[config.mk]
export PLATFORM = ihp-sg13g2
export DESIGN_NAME = key_event
export DESIGN_NICKNAME = d
export VERILOG_FILES = /design/src/rtl/key_event.sv
export SDC_FILE = /design/constraint.sdc
export NUM_CORES = 1
export LEC_CHECK = 0
export ABC_AREA = 1
export ABC_CLOCK_PERIOD_IN_PS = 1200
export BUFFER_PORTS_ARGS = -buffer_cell sg13g2_buf_2
export CAP_MARGIN = 40
export CORE_ASPECT_RATIO = 1.75
export CORE_MARGIN = 22
export CORE_UTILIZATION = 30
export DETAILED_ROUTE_END_ITERATION = 8
export PLACE_DENSITY = 0.56
export SETUP_SLACK_MARGIN = 0.5
export SKIP_CTS_REPAIR_TIMING = 1
export SLEW_MARGIN = 10
export SYNTH_ARGS = -nofsm -noshare
export SYNTH_HDL_FRONTEND = slang
export SYNTH_SLANG_ARGS = --single-unit
[constraint.sdc]
create_clock -name BJ_CLK -period 1.2 [get_ports BJ_CLK]
set_input_delay 0 -clock BJ_CLK [delete_from_list [all_inputs] [get_ports BJ_CLK]]
set_output_delay 0 -clock BJ_CLK [all_outputs]
set_load 0.005 [all_outputs]
[src/rtl/key_event.sv]
// key_event: turns a debounced, active-low key level into press / release /
// long-press / auto-repeat event pulses, plus a held level and press counter.
// Optional feature macro: KEY_EVENT_REPEAT_EN (defined -> auto-repeat in HOLD).
module key_event #(
    parameter int unsigned LONG_CYCLES   = 1500000,
    parameter int unsigned REPEAT_CYCLES = 300000
) (
    input  logic       BJ_CLK,
    input  logic       RESET,
    input  logic       BUTTON_IN,
    output logic       PRESS,
    output logic       RELEASE,
    output logic       LONG,
    output logic       REPEAT,
    output logic       HELD,
    output logic [7:0] PRESS_CNT
);

    typedef enum logic [1:0] {
        IDLE,
        DOWN,
        HOLD
    } state_t;

    localparam logic [21:0] LONG_TC   = 22'(LONG_CYCLES - 1);
    localparam logic [21:0] REPEAT_TC = 22'(REPEAT_CYCLES - 1);

`ifdef KEY_EVENT_REPEAT_EN
    localparam bit REPEAT_EN = 1'b1;
`else
    localparam bit REPEAT_EN = 1'b0;
`endif

    logic        sync1, sync2, sync3;
    logic        press_edge, release_edge;
    state_t      state, state_nxt;
    logic [21:0] timer, timer_nxt;
    logic        press_nxt, release_nxt, long_nxt, repeat_nxt;

    // Two-flop synchroniser plus history flop; all load "released" on reset
    always_ff @(posedge BJ_CLK) begin
        if (RESET) begin
            sync1 <= 1'b1;
            sync2 <= 1'b1;
            sync3 <= 1'b1;
        end else begin
            sync1 <= BUTTON_IN;
            sync2 <= sync1;
            sync3 <= sync2;
        end
    end

    assign press_edge   = sync3 & ~sync2;
    assign release_edge = ~sync3 & sync2;
    assign HELD         = ~sync3;

    // State, timer, registered event pulses and press counter
    always_ff @(posedge BJ_CLK) begin
        if (RESET) begin
            state     <= IDLE;
            timer     <= '0;
            PRESS     <= 1'b0;
            RELEASE   <= 1'b0;
            LONG      <= 1'b0;
            REPEAT    <= 1'b0;
            PRESS_CNT <= '0;
        end else begin
            state   <= state_nxt;
            timer   <= timer_nxt;
            PRESS   <= press_nxt;
            RELEASE <= release_nxt;
            LONG    <= long_nxt;
            REPEAT  <= repeat_nxt;
            if (press_nxt) begin
                PRESS_CNT <= PRESS_CNT + 8'd1;
            end
        end
    end

    // Next-state and event decode; release is checked first so it wins over
    // a coincident terminal count
    always_comb begin
        state_nxt   = state;
        timer_nxt   = timer;
        press_nxt   = 1'b0;
        release_nxt = 1'b0;
        long_nxt    = 1'b0;
        repeat_nxt  = 1'b0;
        case (state)
            IDLE: begin
                if (press_edge) begin
                    state_nxt = DOWN;
                    timer_nxt = '0;
                    press_nxt = 1'b1;
                end
            end
            DOWN: begin
                if (release_edge) begin
                    state_nxt   = IDLE;
                    release_nxt = 1'b1;
                end else if (timer == LONG_TC) begin
                    state_nxt = HOLD;
                    timer_nxt = '0;
                    long_nxt  = 1'b1;
                end else begin
                    timer_nxt = timer + 22'd1;
                end
            end
            HOLD: begin
                if (release_edge) begin
                    state_nxt   = IDLE;
                    release_nxt = 1'b1;
                end else if (REPEAT_EN && (timer == REPEAT_TC)) begin
                    timer_nxt  = '0;
                    repeat_nxt = 1'b1;
                end else if (REPEAT_EN) begin
                    timer_nxt = timer + 22'd1;
                end
            end
            default: begin
                state_nxt = IDLE;
            end
        endcase
    end

endmodule

# After elaboration in Yosys (flattened, before gate mapping)
# Cells that the tools add are included.
[totals] register_bits=38 elab_cells=44
[op_classes] addsub=2 eq_ne=7 n_mux=13 n_bitwise=6 n_reduce_logical=7
[op_table] operator="$mux W22" count=3
[op_table] operator="$pmux W22 S2" count=1
[op_table] operator="$add A22 B1 Y22 const B" count=1
[op_table] operator="$eq A22 B21 Y1 const B" count=1
[op_table] operator="$add A8 B1 Y8 const B" count=1
[op_table] operator="$mux W2" count=4
[op_table] operator="$ne A2 B2 Y1 const B" count=3
[op_table] operator="$pmux W2 S3" count=1
[op_table] operator="$reduce_and A3 Y1" count=2
[op_table] operator="$mux W1" count=4
[op_table] operator="$not A1 Y1" count=4
[op_table] operator="$reduce_or A2 Y1" count=2
[op_table] operator="$ne A3 B3 Y1 const B" count=1
[op_table] operator="$reduce_or A3 Y1" count=1
[op_table] operator="$and A1 B1 Y1" count=2
[op_table] operator="$eq A2 B1 Y1 const B" count=1
[op_table] operator="$eq A2 B2 Y1 const B" count=1
[op_table] operator="$logic_not A2 Y1" count=1
[op_table] operator="$reduce_bool A2 Y1" count=1

# Longest topological paths before layout
# Gate-level depths: netlist (run 1).
[logic_depth] ltp_word=4 ltp_mapped=10 mapped_depth_nobuf=10

# Least setup slack after synthesis (run 1)
# OpenSTA, ideal clock, no wires.
[synth_path] path_kind="reg-to-reg" start="register timer[6]" end="register timer[21]" arrival_ns=0.971 t_required_ns=1.080 slack_ns=0.108 path_stages_with_launch=11 path_buffers=0 synth_period_minus_slack_ns=1.092 path_cell_list="dfrbpq_1 -> nand2_2 -> nor2_1 -> nand2_1 -> nor2_2 -> nand3_1 -> nor2b_2 -> nand4_1 -> nand2_1 -> nand2_1 -> nor2_1"
[synth_via] elab_chain_cells=4 elab_cells_between_ends=5
[synth_rtl] item="from (decl)" line="37" source="logic [21:0] timer, timer_nxt;"
[synth_rtl] item="from (signal assigned)" line="69" source="timer <= timer_nxt;"
[synth_rtl] item="$add A22 B1 Y22 or $eq A22 B21 Y1 (tied branches)" line="106, 101"
[synth_rtl] item="$mux W22 *" line="101" source="end else if (timer == LONG_TC) begin"
[synth_rtl] item="$mux W22 *" line="98" source="if (release_edge) begin"
[synth_rtl] item="$pmux W22 S2 *" line="89" source="case (state)"
# Mark *: on every way between the ends. The rest lies on a longest branch, timed or not. The select of a mux whose other input is x is not followed.
# A chain may end at the register's enable or synchronous reset.

# Final worst setup path (run 1)
[layout_path] start="register timer[5]" end="register timer[21]"
# The elaborated chain is that of the path after synthesis.

==> reports/metrics.cfg, run 1 <==
[outcome]
status=complete, no violations

[synth]
yosys_warnings=1
synth_area_sq_um=3370
synthCells=220
avgSynthCellArea_sq_um=15.3
synth_seq_cells=38
synth_cell_type_count=25
yosysSeqAreaShare=0.552

[global_route]
grt_max_degree=9
grt_pass1_wl_microns=9310
grt_usage=0.0384
antenna_found_initial=0
grt_pass1_vias=1570
overflow=0

[hold_path]
hp-class=in2reg
min_path_cells=3

[final_layout]
nets=346
insertedDiodeCount=0
syn_to_final_growth_pct=41.3
utilization=0.439
drive_gt1_frac=0.348
final_common_cell=buf_1
final_cell_mix=buf_1, tiehi, nor2_1

[sta]
period_minus_slack_ns=1.13
grt_setup_unrepaired=true
drv_fanout=0
hold_violations=0
finalCritPeriodShare=0.945
setup-violations-final=0
setup_ws_ns=0.0656
fin_skew_ns=0.00455
slew_violations=0
tightestPinTransition_ns=0.208
max_freq_ghz=0.882
slew_headroom=0.917

[clock_network]
cts_made_buffers=9
path_clk_slew_ns=0.04
clock-sinks=38
cts_tree=done
ctsHtreeMaxLevel=3
clockBufferDepth=2
clk_latency_ns=0.22
cts_root_buf=buf_4

[critical_path]
crit_arrival_ns=1.24
start_kind=flip-flop
crit_fanout=5
critPathRequiredTime_ns=1.30
end_kind=flip-flop
reg2reg_depth=10
worstSetupPathType=reg2reg

[power]
p_per_area_nw_per_um2=519
leakage_nw=395
peakVddDrop_uv=5440

[place]
place_congestion=0.486
port_buffers=14
dp_hpwl_microns=4560
place_ws_ns=0.0118

[die]
start_util=0.311
dieArea_sq_um=22900
placementRows=36
die_w_microns=124
fp.dieH_microns=184
pin_count=16
tap-cell-count=0
core_area_sq_um=10800

[route]
drt-metal2-wl_microns=3880
wl_per_cell_microns=18.5
totalWireLength_microns=6430
vias=1692
drc_errors=0
avgViaCountPerCell=4.86
firstDrtPassIters=4
wl_metal4_microns=321
ant_nets=0
drt_iter0_drc=76
wl_metal3_microns=2230

[run]
drv_cap=0

power by group:
group / switching, mW / total [mW] / internal, mW
combinational: 0.0724 / 0.124 / 0.0517
sequential: 0.00441 / 1.72 / 1.72
clock: 0.301 / 0.628 / 0.327
total: 0.378 / 2.47 / 2.09
area by class of cell:
class | count | area (sq um)
Clock buffer | 14 | 167
Clock inverter | 2 | 10.9
Fill cell | 693 | 6080
Inverter | 26 | 174
Multi-Input combinational cell | 151 | 1530
Sequential cell | 38 | 1890
Tie cell | 39 | 283
Timing Repair Buffer | 78 | 708
per-layer routing:
metal   vias to the layer above  part of all wire  track usage
Metal5                        -                 0            0
Metal1                      954                 -            -
Metal4                        0             0.050            0
Metal3                       38              0.35       0.0534
Metal2                      700              0.60        0.107
logic make-up after synthesis:
family | Yosys count | share of synthesized area
AOI/OAI and AO/OA | 22 | 0.0619
buffers and inverters | 29 | 0.0500
DFF | 38 | 0.552
and+or+nand+nor | 129 | 0.332
other | 2 | 0.00430
worst paths after layout:
| kind | start | to | slack [ns] |
|---|---|---|---|
| min reg2reg | sync1$_SDFF_PP1_ | sync2$_SDFF_PP1_ | 0.27 |
| min | RESET | timer[20]$_SDFFE_PP0P_ | 0.08 |
| max | timer[5]$_SDFFE_PP0P_ | timer[21]$_SDFFE_PP0P_ | 0.07 |
| max reg2reg | timer[5]$_SDFFE_PP0P_ | timer[21]$_SDFFE_PP0P_ | 0.07 |
critical path, cell delays in order (launching register included):
cell,delay [ns]
dfrbpq_2,0.22
nand2_2,0.09
nor2_2,0.07
nand2_2,0.05
nor2_2,0.06
nand3_1,0.11
nor2b_2,0.12
nand4_1,0.14
nand2_1,0.06
nand2_1,0.05
nor2_1,0.05
registers in the layout, indices dropped and copies added (netlist names):
register   count
timer         22
PRESS_CNT      8
state          2
LONG           1
PRESS          1
RELEASE        1
sync1          1
sync2          1
sync3          1
metrics by stage:
step                hold slack [ns]  power [mW]  cells    TNS, ns  cell area (sq um)
finish                       0.0842        2.47    348          0               4760
global route                 0.0797        2.56    348     -0.124               4760
CTS                         -0.0810        2.45    302  -0.000894               4100
detailed placement            0.168        1.82    286          0               3920
global placement              0.162        1.82    286          0               3920
floorplan                    0.0968        1.79    257          0               3680
synth_stat cells:
cell	count	area (sq um)
a221oi_1	1	14.5
inv_1	25	136
a21oi_1	13	118
nor2_2	3	32.7
nand2b_1	4	36.3
and2_1	4	36.3
tiehi	1	7.26
nor3_2	3	49.0
inv_4	1	10.9
o21ai_1	7	63.5
tielo	1	7.26
nor2_1	36	261
nand4_1	4	43.5
nor3_1	20	181
dfrbpq_1	38	1860
buf_1	3	21.8
nand2b_2	1	14.5
nand3b_1	1	12.7
nand2_2	7	76.2
nor2b_1	4	36.3
a21o_1	1	12.7
nor2b_2	2	25.4
nand2_1	31	225
and3_1	2	25.4
nand3_1	7	63.5
No activity file was read; power rests on OpenSTA's default activity.
==> inputs of run 2 (changes only) <==
REMOVE_ABC_BUFFERS = 1   (was default)
==> run 2 against run 1 <==
Flip-flop and latch count stayed put. Via count is 2.7% lower. Final cell count is 6.0% lower. Hold slack worse by 0.063 ns. Combinational power is 12% lower. Register-to-register slack better by 0.03 ns. Clock skew is 0.0014 ns higher. Global-route usage is 0.076 points lower. Non-clock buffer count is 16 lower. Total power is 3.2% lower. Wire length is 3.6% lower. Critical path type unchanged. Largest cell class unchanged. Highest routed layer unchanged.
==> reports/metrics.cfg, run 2 (synthesis results as in run 1) <==
[die]
tap-cell-count=0  ; unchanged
start_util=0.311  ; unchanged
placementRows=36  ; unchanged
fp.dieH_microns=184  ; unchanged
dieArea_sq_um=22900  ; unchanged
pin_count=16  ; unchanged
core_area_sq_um=10800  ; unchanged
die_w_microns=124  ; unchanged

[final_layout]
final_common_cell=tiehi  ; was buf_1
regMostFlops=timer  ; unchanged
fill_cells=707  ; was 693
syn_to_final_growth_pct=34.2  ; was 41.3%
final_cell_mix=tiehi, buf_1, dfrbpq_1, nor2_1, buf_2  ; was buf_1, tiehi, nor2_1
nets=330  ; was 346
utilization=0.417  ; was 0.439
insertedDiodeCount=0  ; unchanged
drive_gt1_frac=0.324  ; was 0.348
top_regs=timer (22), PRESS_CNT (8), state (2)  ; unchanged
largest_reg_flops=22  ; unchanged
fin_cells=327  ; was 348

[route]
totalWireLength_microns=6200  ; was 6430 microns
vias=1647  ; was 1,692
drt_iter0_drc=84  ; was 76
firstDrtPassIters=4  ; unchanged
ant_nets=0  ; unchanged
wl_per_cell_microns=19.0  ; was 18.5 microns
drc_errors=0  ; unchanged
avgViaCountPerCell=5.04  ; was 4.86

[global_route]
grtUsagemetal3=0.0474  ; was 0.0534
grt_pass1_vias=1497  ; was 1,570
use_metal4=0  ; unchanged
grt_pass1_wl_microns=9230  ; was 9310 microns
gr-usage-metal2=0.112  ; was 0.107
grt.busiest_layer=Metal2  ; unchanged
grt_max_degree=9  ; unchanged
grt_usage=0.0376  ; was 0.0384
antenna_found_initial=0  ; unchanged
overflow=0  ; unchanged

[place]
place_congestion=0.475  ; was 0.486
place_ws_ns=-0.00890  ; was 0.0118 ns
dp.cells=290  ; was 286
port_buffers=14  ; unchanged
dp_hpwl_microns=4650  ; was 4560 microns

[clock_network]
path_clk_slew_ns=0.04  ; about the same
cts_tree=done  ; unchanged
clock-sinks=38  ; unchanged
cts_root_buf=buf_4  ; unchanged
cts_made_buffers=9  ; unchanged
ctsHtreeMaxLevel=3  ; unchanged
clockBufferDepth=2  ; unchanged
clk_latency_ns=0.22  ; about the same

[power]
p_total_mw=2.39  ; was 2.47 mW
peakVddDrop_uv=4950  ; was 5440 uV
comb_power_share=0.046  ; was 0.050
p_per_area_nw_per_um2=529  ; was 519 nW/um^2
p_switching_mw=0.357  ; was 0.378 mW
leakage_nw=408  ; was 395 nW
switching_share=0.149  ; was 0.153
seqPwrFrac=0.719  ; was 0.696
p_int_mw=2.04  ; was 2.09 mW
power_frac_clock=0.236  ; was 0.254

[hold_path]
hp-class=in2reg  ; unchanged

[sta]
slew_headroom=0.936  ; was 0.917
period_minus_slack_ns=1.11  ; was 1.13 ns
slew_violations=0  ; unchanged
tightestPinTransition_ns=0.160  ; was 0.208 ns
finalCritPeriodShare=0.924  ; was 0.945
drv_fanout=0  ; unchanged
grt_setup_unrepaired=true  ; unchanged
fin_skew_ns=0.00593  ; was 0.00455 ns
hold_violations=0  ; unchanged
setup-violations-final=0  ; unchanged
max_freq_ghz=0.902  ; was 0.882 GHz
setup_ws_ns=0.0908  ; was 0.0656 ns

[critical_path]
end_kind=flip-flop  ; unchanged
critPathRequiredTime_ns=1.31  ; was 1.30 ns
worstSetupPathType=reg2reg  ; unchanged
crit_top_cell=nand3_1
start_kind=flip-flop  ; unchanged
crit_fanout=4  ; was 5
crit_chain=nand2_2, nor2_2, nand2_2, nor2_2, nand3_1, nor2b_2, buf_1, nand3_1, nand3_1, a21oi_1  ; was nand2_2, nor2_2, nand2_2, nor2_2, nand3_1, nor2b_2, nand4_1, nand2_1, nand2_1, nor2_1
cp_slowest_cell=dfrbpq_2  ; unchanged
crit_arrival_ns=1.22  ; was 1.24 ns
slowest_delay_ns=0.22  ; about the same

[outcome]
status=complete, no violations  ; unchanged

[run]
drv_cap=0  ; unchanged

==> run 2: cell type report <==
class,count,area [sq um],area share
clock buffer,9,131,0.0289
inverter,26,171,0.0377
sequential,38,1890,0.417
tie,39,283,0.0626
multi-input combinational,151,1490,0.329
clock inverter,2,10.9,0.00241
timing repair buffer,62,555,0.123
==> run 2: path summary, 6_finish.rpt <==
| path | startpoint | to | slack, ns | cells past startpoint |
|---|---|---|---|---|
| setup / recovery | timer[7]$_SDFFE_PP0P_ | timer[20]$_SDFFE_PP0P_ | 0.09 | 10 |
| hold reg to reg | sync1$_SDFF_PP1_ | sync2$_SDFF_PP1_ | 0.27 | 1 |
| setup reg to reg | timer[7]$_SDFFE_PP0P_ | timer[20]$_SDFFE_PP0P_ | 0.09 | 10 |
| hold / removal | RESET | timer[14]$_SDFFE_PP0P_ | 0.02 | 3 |
==> run 2: worst max-delay path: cells and delay by family (launching register included) <==
| kind | cells | cell delay [ns] |
|---|---|---|
| simple gates | 8 | 0.61 |
| compound gates | 1 | 0.06 |
| buf+inv | 1 | 0.11 |
| flops | 1 | 0.22 |
==> run 2: metrics by stage <==
step,hold slack [ns],cell area [sq um],setup TNS (ns)
floorplan,0.0527,3620,0
global placement,0.164,3910,0
detailed placement,0.168,3910,-0.0174
CTS,-0.0740,4050,-0.0714
global route,0.0202,4530,0
finish,0.0217,4530,0
==> run 2: power groups by stage <==
stage	Clock [mW]	Combinational [mW]	Sequential [mW]
after global routing	0.636	0.123	1.72
final	0.564	0.109	1.72
after floorplan	0	0.0453	1.74
after detailed placement	0	0.0820	1.74
after CTS	0.582	0.0822	1.72
after global placement	0	0.0820	1.74
==> run 2: metal layers <==
layer	up-vias	routed length (microns)
Metal5	-	0
Metal1	916	-
Metal3	21	2070
Metal2	710	4050
Metal4	0	77
